File: src/rtl/loa_add_arbiter.sv
// Four-requester round-robin front end feeding a single-slot 32-bit adder.
// Define LOA_APPROX_EN to use the lower-part-OR approximate adder.
module loa_add_arbiter #(
  parameter int APX_BITS = 8
) (
  input  logic         clk,
  input  logic         rst,
  input  logic [3:0]   req_valid,
  output logic [3:0]   req_ready,
  input  logic [127:0] req_a,
  input  logic [127:0] req_b,
  output logic         rsp_valid,
  input  logic         rsp_ready,
  output logic [1:0]   rsp_id,
  output logic [31:0]  rsp_sum,
  output logic         rsp_cout
);

  typedef enum logic {
    S_EMPTY = 1'b0,
    S_FULL  = 1'b1
  } state_t;

  state_t      r_state;
  logic [1:0]  r_ptr;
  logic [1:0]  r_id;
  logic [31:0] r_sum;
  logic        r_cout;

  logic [1:0]  w_win;
  logic [1:0]  w_idx;
  logic        w_any;
  logic        w_open;
  logic        w_req_xfer;
  logic        w_rsp_xfer;
  logic [31:0] w_a;
  logic [31:0] w_b;
  logic [32:0] w_res;

  // Walk from ptr+3 down to ptr so the nearest valid requester wins.
  always_comb begin
    w_win = r_ptr;
    w_any = 1'b0;
    w_idx = r_ptr;
    for (int k = 3; k >= 0; k--) begin
      w_idx = r_ptr + 2'(k);
      if (req_valid[w_idx]) begin
        w_win = w_idx;
        w_any = 1'b1;
      end
    end
  end

  assign w_open     = !rst && ((r_state == S_EMPTY) || rsp_ready);
  assign w_req_xfer = w_open && w_any;
  assign w_rsp_xfer = (r_state == S_FULL) && rsp_ready;

  always_comb begin
    req_ready = 4'b0000;
    if (w_req_xfer) req_ready[w_win] = 1'b1;
  end

  assign w_a = req_a[{w_win, 5'd0} +: 32];
  assign w_b = req_b[{w_win, 5'd0} +: 32];

`ifdef LOA_APPROX_EN
  logic [APX_BITS-1:0] w_lo;
  logic                w_cin;
  logic [32-APX_BITS:0] w_hi;

  // Lower bits are OR'd; only their top bit pair generates a carry.
  assign w_lo  = w_a[APX_BITS-1:0] | w_b[APX_BITS-1:0];
  assign w_cin = w_a[APX_BITS-1] & w_b[APX_BITS-1];
  assign w_hi  = {1'b0, w_a[31:APX_BITS]}
               + {1'b0, w_b[31:APX_BITS]}
               + {{(32-APX_BITS){1'b0}}, w_cin};
  assign w_res = {w_hi, w_lo};
`else
  assign w_res = {1'b0, w_a} + {1'b0, w_b};
`endif

  always_ff @(posedge clk) begin
    if (rst) begin
      r_state <= S_EMPTY;
      r_ptr   <= 2'd0;
      r_id    <= 2'd0;
      r_sum   <= 32'd0;
      r_cout  <= 1'b0;
    end else if (w_req_xfer) begin
      r_state <= S_FULL;
      r_ptr   <= w_win + 2'd1;
      r_id    <= w_win;
      r_sum   <= w_res[31:0];
      r_cout  <= w_res[32];
    end else if (w_rsp_xfer) begin
      r_state <= S_EMPTY;
    end
  end

  assign rsp_valid = (r_state == S_FULL);
  assign rsp_id    = r_id;
  assign rsp_sum   = r_sum;
  assign rsp_cout  = r_cout;

endmodule

File: config.mk
export PLATFORM = ihp-sg13g2
export DESIGN_NAME = loa_add_arbiter
export DESIGN_NICKNAME = d
export VERILOG_FILES = /design/src/rtl/loa_add_arbiter.sv
export SDC_FILE = /design/constraint.sdc
export NUM_CORES = 1
export LEC_CHECK = 0
export CORE_MARGIN = 24
export CORE_UTILIZATION = 34
export DETAILED_ROUTE_END_ITERATION = 8
export DONT_BUFFER_PORTS = 1
export HOLD_SLACK_MARGIN = 0.05
export SLEW_MARGIN = 20
export SYNTH_ARGS = -nofsm -noshare
export SYNTH_HDL_FRONTEND = slang
export SYNTH_SLANG_ARGS = --single-unit
export TNS_END_PERCENT = 50
File: constraint.sdc
create_clock -name clk -period 3.2 [get_ports clk]
set_input_delay 0.32 -clock clk [delete_from_list [all_inputs] [get_ports clk]]
set_output_delay 0.32 -clock clk [all_outputs]
set_load 0.01 [all_outputs]
; After elaboration in Yosys (flattened, before gate mapping)
; Index checks and enable logic that the tools add are counted.
[word_totals]
regBits = 38
in_bits = 263
output_inout_bits = 40
word_cells = 47
[op_classes]
addsub = 5
magnitude_cmp = 6
shift = 2
n_mux = 21
bitwise_logic = 1
n_reduce_logical = 7
[op_table]
columns = cell, count
row1 = 128-bit by 8-bit variable part select with 32-bit output, 2
row2 = 32-bit by 32-bit adder with 33-bit output, 1
row3 = "2-bit by 3-bit less-than comparator with 1-bit output, second input constant", 5
row4 = 1-bit 2-to-1 mux, 11
row5 = 1-bit binary-select mux with 2-bit select, 4
row6 = 2-bit 2-to-1 mux, 4
row7 = "2-bit by 1-bit adder with 2-bit output, second input constant", 2
row8 = "2-bit adder, second input constant", 2
row9 = 1-bit logical AND, 4
row10 = 4-bit 2-to-1 mux, 1
row11 = 1-bit demux with 2-bit select, 1
row12 = "2-bit by 1-bit >= comparator with 1-bit output, second input constant", 1
row13 = 2-bit nonzero test, 1
row14 = 1-bit logical NOT, 1
row15 = 1-bit logical OR, 1
row16 = 1-bit inverter, 1

; Logic depth before layout (Yosys ltp)
; Gate-level depths: netlist of run 1.
[depth]
depth_word = 12
mapped_depth = 19
mapped_depth_nobuf = 14

; Worst setup path after synthesis of run 1
; Ideal clock, no wire load.
[synth_timing]
kind = input port to flip-flop
from = input req_valid[1]
to = register r_sum[31] (netlist: rsp_sum[31])
setup_ns = 0.128
arrival_ns = 2.280
slack_ns = 0.791
cell_stages = 17
n_path_buf = 3
path_cell_list = nand2b_1 -> nand3_1 -> a21o_2 -> buf_8 -> buf_16 -> buf_16 -> mux4_1 -> xor2_1 -> o21ai_1 -> or2_1 -> o21ai_1 -> a21oi_2 -> o21ai_1 -> a22oi_1 -> or3_1 -> xnor2_1 -> o21ai_1
[synth_between]
elab_chain_len = 8
[synth_lines]
columns = element, line_no
row1 = "start, declared", 8  ; input logic [3:0] req_valid,
row2 = 1-bit binary-select mux with 2-bit select, 47  ; if (req_valid[w_idx]) begin
row3 = 1-bit 2-to-1 mux (not written as such), 47
row4 = 2-bit 2-to-1 mux (4 in series), 47
row5 = "128-bit by 8-bit variable part select with 32-bit output, on equally long branches", "63, 64"
row6 = 32-bit by 32-bit adder with 33-bit output, 79  ; assign w_res = {1'b0, w_a} + {1'b0, w_b};
row7 = "end signal, assigned", 93  ; r_sum <= w_res[31:0];
row8 = "end, declared", 27  ; logic [31:0] r_sum;
; Parallel ways exist; a longest one is shown, timed or not. The select of a mux whose other input is x is not followed.
; A chain may end at the register's enable or synchronous reset.

; Worst setup path after layout of run 1
[layout_timing]
from = register r_ptr[1]
to = register r_sum[31] (netlist: rsp_sum[31])
[layout_between]
elab_chain_len = 9
[layout_lines]
columns = element, line_no
row1 = "start, declared", 25  ; logic [1:0] r_ptr;
row2 = "start signal, assigned", 91  ; r_ptr <= w_win + 2'd1;
row3 = 2-bit adder, 46  ; w_idx = r_ptr + 2'(k);
row4 = 1-bit binary-select mux with 2-bit select, 47
row5 = 1-bit 2-to-1 mux (not written as such), 47
row6 = 2-bit 2-to-1 mux (4 in series), 47
row7 = "128-bit by 8-bit variable part select with 32-bit output, on equally long branches", "63, 64"
row8 = 32-bit by 32-bit adder with 33-bit output, 79
; Parallel ways exist; a longest one is shown, timed or not. The select of a mux whose other input is x is not followed.

==> summary.md, run 1 <==
| Metric | Value |
|---|---|
| Status | `completed` |
| Grt Metal3 use | `0.1380` |
| Post-Syn Instances | `615` |
| Final setup violation count | `0` |
| Max Root-Sink Buffers | `2` |
| Root Driver | `buf_8` |
| Crit Path Max Fanout | `8` |
| Post-route ant nets | `0` |
| Tap cells | `0` |
| Final hold vios | `0` |
| Post-detail-place hpwl | `25560 um` |
| Nets | `930` |
| Global route hottest layer | `Metal2` |
| Yosys reg bits | `38` |
| Max-cap violations | `0` |
| Ant diodes | `0` |
| DRT iter0 DRCs | `304` |
| Final period utilization | `0.9008` |
| CTS tree | `built` |
| Worst Path Required | `3.24 ns` |
| Via count | `4700` |
| Core Rows | `43` |
| Crit. End Element | `flop` |
| Seq/Total Area, Yosys | `0.1940` |
| Core Region | `27310 um2` |
| Fin. max-slew vios | `0` |
| Input/output buffers | `0` |
| Final Non-Filler Cells | `667` |
| Clock latency on the worst-skew pair | `0.17 ns` |
| Setup TNS | `0 ns` |
| First-pass GRT wire length | `40460 um` |
| Antenna violations before repair | `0` |
| Synthesized area | `9596 um2` |
| Relative max-transition margin | `0.8191` |
| YS warnings | `1` |
| CTS HTree Levels | `3` |
| Netlist cell types | `37` |
| Hold slack | `0.2072 ns` |
| R2r setup slk | `0.32 ns` |
| Die Width | `216 um` |
| Synthesized area per cell | `15.60 um2` |
| Final Util | `0.3595` |
| Hold Crit Depth | `1` |
| HP Class | `primary input to flop` |
| Reg-to-reg critical path startpoint | `r_ptr[1]$_SDFFE_PP0P_` |
| CTS resizes | `0` |
| Vias per Instance | `7.046` |
| Metal2 Use GR | `0.1839` |
| GRT Total Usage | `0.07953` |
| Vias in the first global route | `4831` |
| Largest net degree at the start of global routing | `40` |
| Worst Tran Pin Value | `0.4536 ns` |
| Minimum clock period after layout | `2.883 ns` |
| Clk_skew | `0.004071 ns` |
| Fmax | `346.9 MHz` |
| Setup CP Type | `flop to flop` |
| Die area | `46660 um2` |
| Final worst slack | `0.3174 ns` |
| Clock Pin Slew Worst Setup and Hold Paths | `0.03 ns` |
| Post-synth top area cell | `mux4_1` |
| Worst Hold Endpoint | `rsp_valid$_SDFFE_PP0P_` |
| Filler Cell Count | `1773` |
| Metal4 Usage GRT | `0.0006476` |
| Type of origin of the critical path | `flop` |
| Path depth of the worst reg2reg path | `17` |
| Max-fanout violation count | `0` |
| Reg2reg end | `rsp_sum[31]$_SDFFE_PP0P_` |
| Layout-stage area growth over the synthesis result | `2.307%` |
| Min-delay src | `rst` |
| Placed Instances | `654` |
| Post-synth top area share | `0.2343` |
| DR pass1 iterations | `4` |
| TritonCTS Buffers | `9` |
| Routability congestion estimate | `0.6227` |
| Largest cells by area after synthesis | `mux4_1 (23%), dfrbpq_1 (19%), o21ai_1 (6.2%), xnor2_1 (6.2%), nand3b_1 (5.0%)` |
| DRC | `0` |
| Die height | `216 um` |
| Critical path arrival | `2.92 ns` |
| Routed WL | `28900 um` |
| Share of cells above drive strength 1 | `0.04648` |
| Pre-CTS setup slack | `0.1699 ns` |
| Routed WL per cell | `43.33 um` |
| Leak | `1.132 uW` |
| Initial Util | `0.3514` |
| Maximum VDD drop | `3.060 mV` |
| IO Count | `303` |
| Unrepaired setup endpoints after global routing | `false` |
| GRT Residual Overflow | `0` |
| TritonCTS Sinks | `38` |
| Cell area power density | `293.2 nW/um2` |
cell usage in the layout (no fill, tap or decap):
master / instances
nand2b_1: 11
nor2b_1: 18
buf_4: 1
nor3_1: 10
nor2_1: 40
and2_1: 10
tiehi: 38
buf_1: 46
buf_8: 10
nor4_1: 2
a221oi_1: 18
nand2_1: 31
a21o_1: 10
or4_1: 3
nand3b_1: 38
and4_1: 1
a21oi_2: 2
nand4_1: 9
and3_1: 2
or3_1: 5
or2_1: 14
buf_2: 7
nor3_2: 1
a22oi_1: 11
a21o_2: 1
inv_1: 28
xor2_1: 21
a21oi_1: 32
o21ai_1: 66
nand3_1: 34
xnor2_1: 41
mux4_1: 59
dfrbpq_1: 38
nor2_2: 4
nand2_2: 2
nor4_2: 3
logic make-up after synthesis:
kind of cell              count (synthesis)  share of synthesized area
and+or+nand+nor                         238                     0.2388
AOI/OAI and AO/OA                       140                     0.1501
buffers and inverters                    77                    0.08830
xor gates and xnor gates                 62                    0.09378
muxes                                    59                     0.2343
DFF                                      38                     0.1940
other                                     1                  0.0007563
synth_stat cells, drive strengths merged:
master / count
o21ai: 66
mux4: 59
buf: 51
nor2: 44
xnor2: 41
dfrbpq: 38
nand3b: 38
a21oi: 34
nand3: 34
nand2: 33
inv: 26
xor2: 21
a221oi: 18
nor2b: 18
or2: 14
a21o: 11
a22oi: 11
nand2b: 11
nor3: 11
and2: 10
nand4: 9
nor4: 5
or3: 5
or4: 3
and3: 2
and4: 1
tiehi: 1
metal layers:
| layer | up-vias | wire, um |
|---|---|---|
| Metal5 | - | 0 |
| Metal4 | 0 | 541 |
| Metal3 | 100 | 13850 |
| Metal2 | 2162 | 14510 |
| Metal1 | 2438 | - |
metrics by stage:
stage / power [uW] / area (um2)
2_1_floorplan: 2282 / 9865
3_3_place_gp: 2540 / 9578
3_5_place_dp: 2555 / 9578
4_1_cts: 2911 / 9801
5_1_grt: 3097 / 9818
6_report: 2878 / 9818
flip-flops by register name, summed over array words and instances (netlist names):
| name | count |
|---|---|
| rsp_cout | 1 |
| r_ptr | 2 |
| rsp_id | 2 |
| rsp_valid | 1 |
| rsp_sum | 32 |
power breakdown:
part | total [uW] | internal (uW) | switching, uW
combinational | 1460 | 697 | 759
clock | 347 | 208 | 137
sequential | 1080 | 915 | 160
critical path: stages, from the launching register on:
cell and delay [ns]:
dfrbpq_1 0.25, or3_1 0.14, nand4_1 0.19, nand2_2 0.18, buf_2 0.20, buf_2 0.16, buf_1 0.15, a221oi_1 0.08
or4_1 0.24, nand3_1 0.08, nand4_1 0.19, nand4_1 0.16, a21oi_2 0.09, o21ai_1 0.18, a22oi_1 0.11, or3_1 0.18
xnor2_1 0.10, o21ai_1 0.08
timing repair:
action / in CTS / in global routing
endpoints found under the setup margin: 0 / 2
setup buffers: 0 / 2
hold buffers: 0 / 0
worst max-delay path by stage:
stage | depth (start not counted) | slack (ns) | from | endpoint
after floorplan | 17 | 0.79 | req_valid[1] | rsp_sum[31]$_SDFFE_PP0P_
after global placement | 17 | 0.26 | req_valid[1] | rsp_sum[31]$_SDFFE_PP0P_
after detailed placement | 16 | 0.17 | req_valid[1] | rsp_sum[21]$_SDFFE_PP0P_
after CTS | 16 | 0.28 | r_ptr[0]$_SDFFE_PP0P_ | rsp_sum[21]$_SDFFE_PP0P_
after global routing | 16 | 0.06 | r_ptr[0]$_SDFFE_PP0P_ | rsp_sum[27]$_SDFFE_PP0P_
final | 17 | 0.32 | r_ptr[1]$_SDFFE_PP0P_ | rsp_sum[31]$_SDFFE_PP0P_
final cells by class:
type	count	area [um2]	share of cell area
Tie cell	38	275.8	0.02809
Clock buffer	9	212.3	0.02162
Multi-Input combinational cell	499	6880	0.7008
Clock inverter	2	10.89	0.001109
Inverter	26	141.5	0.01442
Timing Repair Buffer	55	435.5	0.04435
Sequential cell	38	1862	0.1896
(Power assumes the default switching activity.)
==> run 2: changes to the inputs <==
--- a/config.mk
+++ b/config.mk
@@ -6,10 +6,10 @@
 export NUM_CORES = 1
 export LEC_CHECK = 0
 export CORE_MARGIN = 24
-export CORE_UTILIZATION = 34
+export CORE_UTILIZATION = 25
 export DETAILED_ROUTE_END_ITERATION = 8
 export DONT_BUFFER_PORTS = 1
-export HOLD_SLACK_MARGIN = 0.05
+export HOLD_SLACK_MARGIN = 0.06
 export SLEW_MARGIN = 20
 export SYNTH_ARGS = -nofsm -noshare
 export SYNTH_HDL_FRONTEND = slang
==> run 2 against run 1 <==
Final area about the same. Critical path depth is the same. Worst setup slack got worse by 0.027 ns. Sequential cell count stayed put. Wire length increased by 3.2%. Final cell count decreased by 0.45%. Register-to-register slack worse by 0.03 ns.
==> summary.md, run 2 (synthesis results as in run 1) <==
| Metric | Value |
|---|---|
| Status | `completed` |
| Path depth of the worst reg2reg path | `17` |
| Max-cap violations | `0` |
| Most numerous cell on the critical path | `o21ai_1` |
| Die Width | `243.9 um` |
| Type of origin of the critical path | `flop` |
| GRT Residual Overflow | `0` |
| Die area | `59500 um2` |
| Via count | `4702` |
| Ordered cell list for the critical path | `nand2b_1 -> nand3_1 -> a21o_2 -> buf_8 -> buf_2 -> buf_1 -> mux4_1 -> xor2_1 -> o21ai_1 -> or2_1 -> o21ai_1 -> a21oi_2 -> o21ai_1 -> a22oi_1 -> or3_1 -> xnor2_1 -> o21ai_1` |
| Register area | `1862 um2` |
| CTS resizes | `0` |
| Critical path arrival | `2.96 ns` |
| Share of cells above drive strength 1 | `0.04669` |
| Vias in the first global route | `4737` |
| R2r setup slk | `0.29 ns` |
| Final Util | `0.2599` |
| Unrepaired setup endpoints after global routing | `false` |
| Metal4 routed WL | `501 um` |
| HP Class | `primary input to flop` |
| Post-CTS Setup Inserts | `0` |
| Routed WL per cell | `44.91 um` |
| Fmax | `343.6 MHz` |
| Cell area power density | `295.5 nW/um2` |
| CP bufs+invs | `3` |
| Final hold vios | `0` |
| Minimum clock period after layout | `2.910 ns` |
| Reg2reg end | `rsp_sum[31]$_SDFFE_PP0P_` |
| Clock Pin Slew Worst Setup and Hold Paths | `0.03 ns` |
| Core Rows | `51` |
| Largest register FFs | `32` |
| Max Root-Sink Buffers | `2` |
| Layout-stage area growth over the synthesis result | `2.231%` |
| Setup CP Type | `flop to flop` |
| TritonCTS Sinks | `38` |
| Worst Tran Pin Value | `0.4366 ns` |
| Min-delay src | `rst` |
| DR pass1 iterations | `5` |
| DRC | `0` |
| Input/output buffers | `0` |
| Antenna violations before repair | `0` |
| Nets | `927` |
| Max-fanout violation count | `0` |
| Filler Cell Count | `2586` |
| Fin. max-slew vios | `0` |
| Crit Path Max Fanout | `8` |
| Worst Path Required | `3.25 ns` |
| Maximum VDD drop | `2.333 mV` |
| Crit. End Element | `flop` |
| Routability congestion estimate | `0.6416` |
| Clock latency on the worst-skew pair | `0.18 ns` |
| Commonest cells after routing, fill and taps aside | `o21ai_1 (66), mux4_1 (59), buf_1 (43)` |
| Reg-to-reg critical path startpoint | `r_ptr[0]$_SDFFE_PP0P_` |
| TritonCTS Buffers | `9` |
| Final period utilization | `0.9094` |
| Metal3 WL | `13570 um` |
| Relative max-transition margin | `0.8259` |
| Post-route ant nets | `0` |
| Die height | `243.9 um` |
| GRT Total Usage | `0.06386` |
| Routed WL | `29820 um` |
| Leak | `1.785 uW` |
| DRT iter0 DRCs | `225` |
| CTS Hold Bufs | `0` |
| CTS HTree Levels | `3` |
| Clk_skew | `0.003008 ns` |
| Slowest stage delay, CP | `0.34 ns` |
| IO Count | `303` |
| Largest delay share family, worst path | `compound AO/OA/AOI/OAI gates` |
| Tap cells | `0` |
| Worst Hold Endpoint | `rsp_valid$_SDFFE_PP0P_` |
| Post-detail-place hpwl | `26720 um` |
| Setup TNS | `0 ns` |
| Most common cell after layout, fill and taps aside | `o21ai_1` |
| Area of the multi-input gates | `6880 um2` |
| Final setup violation count | `0` |
| Initial Util | `0.2542` |
| Core Region | `37750 um2` |
| CP max-delay cell | `mux4_1` |
| Largest net degree at the start of global routing | `40` |
| Ant diodes | `0` |
| First-pass GRT wire length | `40440 um` |
| Metal2 wire length | `15750 um` |
| Vias per Instance | `7.081` |
| Hold Crit Depth | `1` |
| Root Driver | `buf_8` |
| CTS tree | `built` |
-- run 2: changes by cell type in the layout (fill, tap and decap cells not counted), sizes merged --
cell  previous run  this run
buf             64        61
-- run 2: cell type report --
| type | instances | area share |
|---|---|---|
| clock buffers | 9 | 0.02164 |
| clock inverters | 2 | 0.001110 |
| inverters | 26 | 0.01443 |
| multi-input cells | 499 | 0.7013 |
| flip-flops and latches | 38 | 0.1898 |
| tie cells | 38 | 0.02811 |
| repair buffers | 52 | 0.04365 |
-- run 2: worst max path at each step --
stage / from / endpoint / slack [ns] / cells past startpoint
global route: r_ptr[0]$_SDFFE_PP0P_ / rsp_sum[27]$_SDFFE_PP0P_ / 0.02 / 17
floorplan: req_valid[1] / rsp_sum[31]$_SDFFE_PP0P_ / 0.79 / 17
global placement: req_valid[1] / rsp_sum[31]$_SDFFE_PP0P_ / 0.20 / 17
detailed placement: req_valid[1] / rsp_sum[31]$_SDFFE_PP0P_ / 0.12 / 17
CTS: r_ptr[0]$_SDFFE_PP0P_ / rsp_sum[31]$_SDFFE_PP0P_ / 0.27 / 17
finish: r_ptr[0]$_SDFFE_PP0P_ / rsp_sum[31]$_SDFFE_PP0P_ / 0.29 / 17
-- run 2: per-stage QoR --
step	cell area [um2]	worst slack, ns	power, uW	cells	hold slack [ns]
floorplan	9865	0.7915	2282	652	0.3001
global placement	9587	0.2046	2571	653	0.3342
detailed placement	9587	0.1237	2586	653	0.3391
CTS	9810	0.2666	2945	664	0.1984
global route	9810	0.02346	3121	664	0.1962
finish	9810	0.2900	2899	664	0.1997
-- run 2: layer usage --
metal,vias to the layer above,part of all wire,GRT usage
Metal1,2433,-,-
Metal2,2188,0.53,0.1539
Metal3,81,0.45,0.1060
Metal4,0,0.017,0.0004420
Metal5,-,0,0
-- run 2: report_power, final --
| part | internal, uW | total [uW] | switching, uW |
|---|---|---|---|
| Clock | 208 | 347 | 137 |
| Combinational | 695 | 1460 | 764 |
| Sequential | 915 | 1090 | 177 |
| Total | 1820 | 2900 | 1080 |
==> run 3: changes to the inputs <==
--- a/config.mk
+++ b/config.mk
@@ -6,7 +6,7 @@
 export NUM_CORES = 1
 export LEC_CHECK = 0
 export CORE_MARGIN = 24
-export CORE_UTILIZATION = 25
+export CORE_UTILIZATION = 45
 export DETAILED_ROUTE_END_ITERATION = 8
 export DONT_BUFFER_PORTS = 1
 export HOLD_SLACK_MARGIN = 0.06
==> run 3 against run 2 <==
Via count rose by 2.8%. Register-to-register slack barely moved. Highest routed layer is now Metal5. Final area fell by 0.20%. Critical path type unchanged. Global-route usage rose by 3.1 points. Worst setup slack improved by 0.0079 ns.
==> summary.md, run 3 (synthesis results as in run 1) <==
| Metric | Value |
|---|---|
| Status | `completed` |
| Ant diodes | `0` |
| DR pass1 iterations | `4` |
| Routability congestion estimate | `0.6801` |
| Reg-to-reg critical path startpoint | `r_ptr[0]$_SDFFE_PP0P_` |
| Reg2reg end | `rsp_sum[31]$_SDFFE_PP0P_` |
| Commonest cells after routing, fill and taps aside | `o21ai_1 (66), mux4_1 (59), xnor2_1 (41)` |
| Grt Metal3 use | `0.1701` |
| GRT Residual Overflow | `0` |
| TritonCTS Sinks | `38` |
| Leak | `0.7075 uW` |
| Initial Util | `0.4702` |
| Min-delay src | `rst` |
| R2r setup slk | `0.30 ns` |
| Metal4 Usage GRT | `0` |
| Vias per Instance | `7.334` |
| TritonCTS Buffers | `9` |
| Die area | `37650 um2` |
| Max Root-Sink Buffers | `2` |
| Global route hottest layer | `Metal2` |
| CTS resizes | `0` |
| Fin. max-slew vios | `0` |
| Relative max-transition margin | `0.8550` |
| Layout-stage area growth over the synthesis result | `2.023%` |
| CTS tree | `built` |
| Die Width | `194.0 um` |
| Clk_skew | `0.003333 ns` |
| Setup CP Type | `flop to flop` |
| Metal2 Use GR | `0.2149` |
| Final hold vios | `0` |
| Unrepaired setup endpoints after global routing | `false` |
| HP Class | `primary input to flop` |
| Crit Path Max Fanout | `8` |
| Path depth of the worst reg2reg path | `16` |
| GRT Total Usage | `0.09520` |
| Core Region | `20410 um2` |
| Total Power | `2880 uW` |
| Nets | `922` |
| Routed WL | `27810 um` |
| Hold Crit Depth | `1` |
| Largest net degree at the start of global routing | `40` |
| Critical path arrival | `2.95 ns` |
| Crit. End Element | `flop` |
| Post-route ant nets | `0` |
| Hold slack | `0.2073 ns` |
| Post-detail-place hpwl | `24570 um` |
| CTS Hold Bufs | `0` |
| Die height | `194.0 um` |
| Input/output buffers | `0` |
| Tap cells | `0` |
| Max-cap violations | `0` |
| Type of origin of the critical path | `flop` |
| Antenna violations before repair | `0` |
| Max-fanout violation count | `0` |
| Maximum VDD drop | `3.881 mV` |
| Clock latency on the worst-skew pair | `0.17 ns` |
| Share of cells above drive strength 1 | `0.04401` |
| Vias in the first global route | `4819` |
| Worst Hold Endpoint | `rsp_id[0]$_SDFFE_PP0P_` |
| Fmax | `344.6 MHz` |
| Largest register FFs | `32` |
| Final period utilization | `0.9069` |
| Clock Pin Slew Worst Setup and Hold Paths | `0.03 ns` |
| Minimum clock period after layout | `2.902 ns` |
| Routed WL per cell | `42.20 um` |
| Core Rows | `37` |
| IO Count | `303` |
| Cell area power density | `294.2 nW/um2` |
| Most common cell after layout, fill and taps aside | `o21ai_1` |
| First-pass GRT wire length | `38640 um` |
| Final setup violation count | `0` |
| Worst Path Required | `3.24 ns` |
| Setup TNS | `0 ns` |
| DRC | `0` |
| Post-CTS Setup Inserts | `0` |
| Root Driver | `buf_8` |
| CTS HTree Levels | `3` |
| DRT iter0 DRCs | `293` |
| Via count | `4833` |
| Worst Tran Pin Value | `0.3637 ns` |
run 3: how the worst max path moves through the flow:
| stage | from | endpoint | slack (ns) | cells after the start |
|---|---|---|---|---|
| 2_1_floorplan | req_valid[1] | rsp_sum[31]$_SDFFE_PP0P_ | 0.79 | 17 |
| 4_1_cts | r_ptr[1]$_SDFFE_PP0P_ | rsp_sum[21]$_SDFFE_PP0P_ | 0.29 | 16 |
| 5_1_grt | r_ptr[1]$_SDFFE_PP0P_ | rsp_sum[21]$_SDFFE_PP0P_ | 0.009 | 16 |
| 3_5_place_dp | req_valid[1] | rsp_sum[21]$_SDFFE_PP0P_ | 0.20 | 16 |
| 3_3_place_gp | req_valid[1] | rsp_sum[31]$_SDFFE_PP0P_ | 0.31 | 16 |
| 6_report | r_ptr[0]$_SDFFE_PP0P_ | rsp_sum[31]$_SDFFE_PP0P_ | 0.30 | 16 |
run 3: power by group:
group / switching [uW] / internal (uW) / total, uW
clock network: 133 / 208 / 342
registers: 152 / 915 / 1070
logic: 778 / 694 / 1470
run 3: through the flow:
stage               setup slack (ns)  instances  cell area (um2)  utilization
floorplan                     0.7915        652             9865            -
global placement              0.3102        648             9567       0.4688
detailed placement            0.1979        648             9567       0.4688
CTS                           0.2902        659             9791       0.4797
global route                0.008747        659             9791       0.4797
finish                        0.2980        659             9791       0.4797
run 3: layout make-up:
cell class | instances | area [um2]
Clock buffer | 9 | 212.3
Clock inverter | 2 | 10.89
Fill cell | 1227 | 10620
Inverter | 26 | 141.5
Multi-Input combinational cell | 499 | 6880
Sequential cell | 38 | 1862
Tie cell | 38 | 275.8
Timing Repair Buffer | 47 | 408.2
run 3: routing by layer:
metal / part of all wire / routed length, um / up-vias
Metal1: - / - / 2439
Metal2: 0.47 / 13070 / 2261
Metal3: 0.51 / 14090 / 131
Metal4: 0.023 / 633 / 2
Metal5: 0.00029 / 8 / -
run 3: critical path, stage by stage, from the launching register on:
cell and delay [ns]:
dfrbpq_1 0.22, nand2b_1 0.11, nand3_1 0.15, a21o_2 0.25, buf_2 0.18, buf_4 0.14, mux4_1 0.33, nor3_1 0.10
nor4_2 0.27, a21o_1 0.14, a22oi_1 0.07, a21o_1 0.13, o21ai_1 0.19, a22oi_1 0.12, or3_1 0.18, xnor2_1 0.11
o21ai_1 0.08
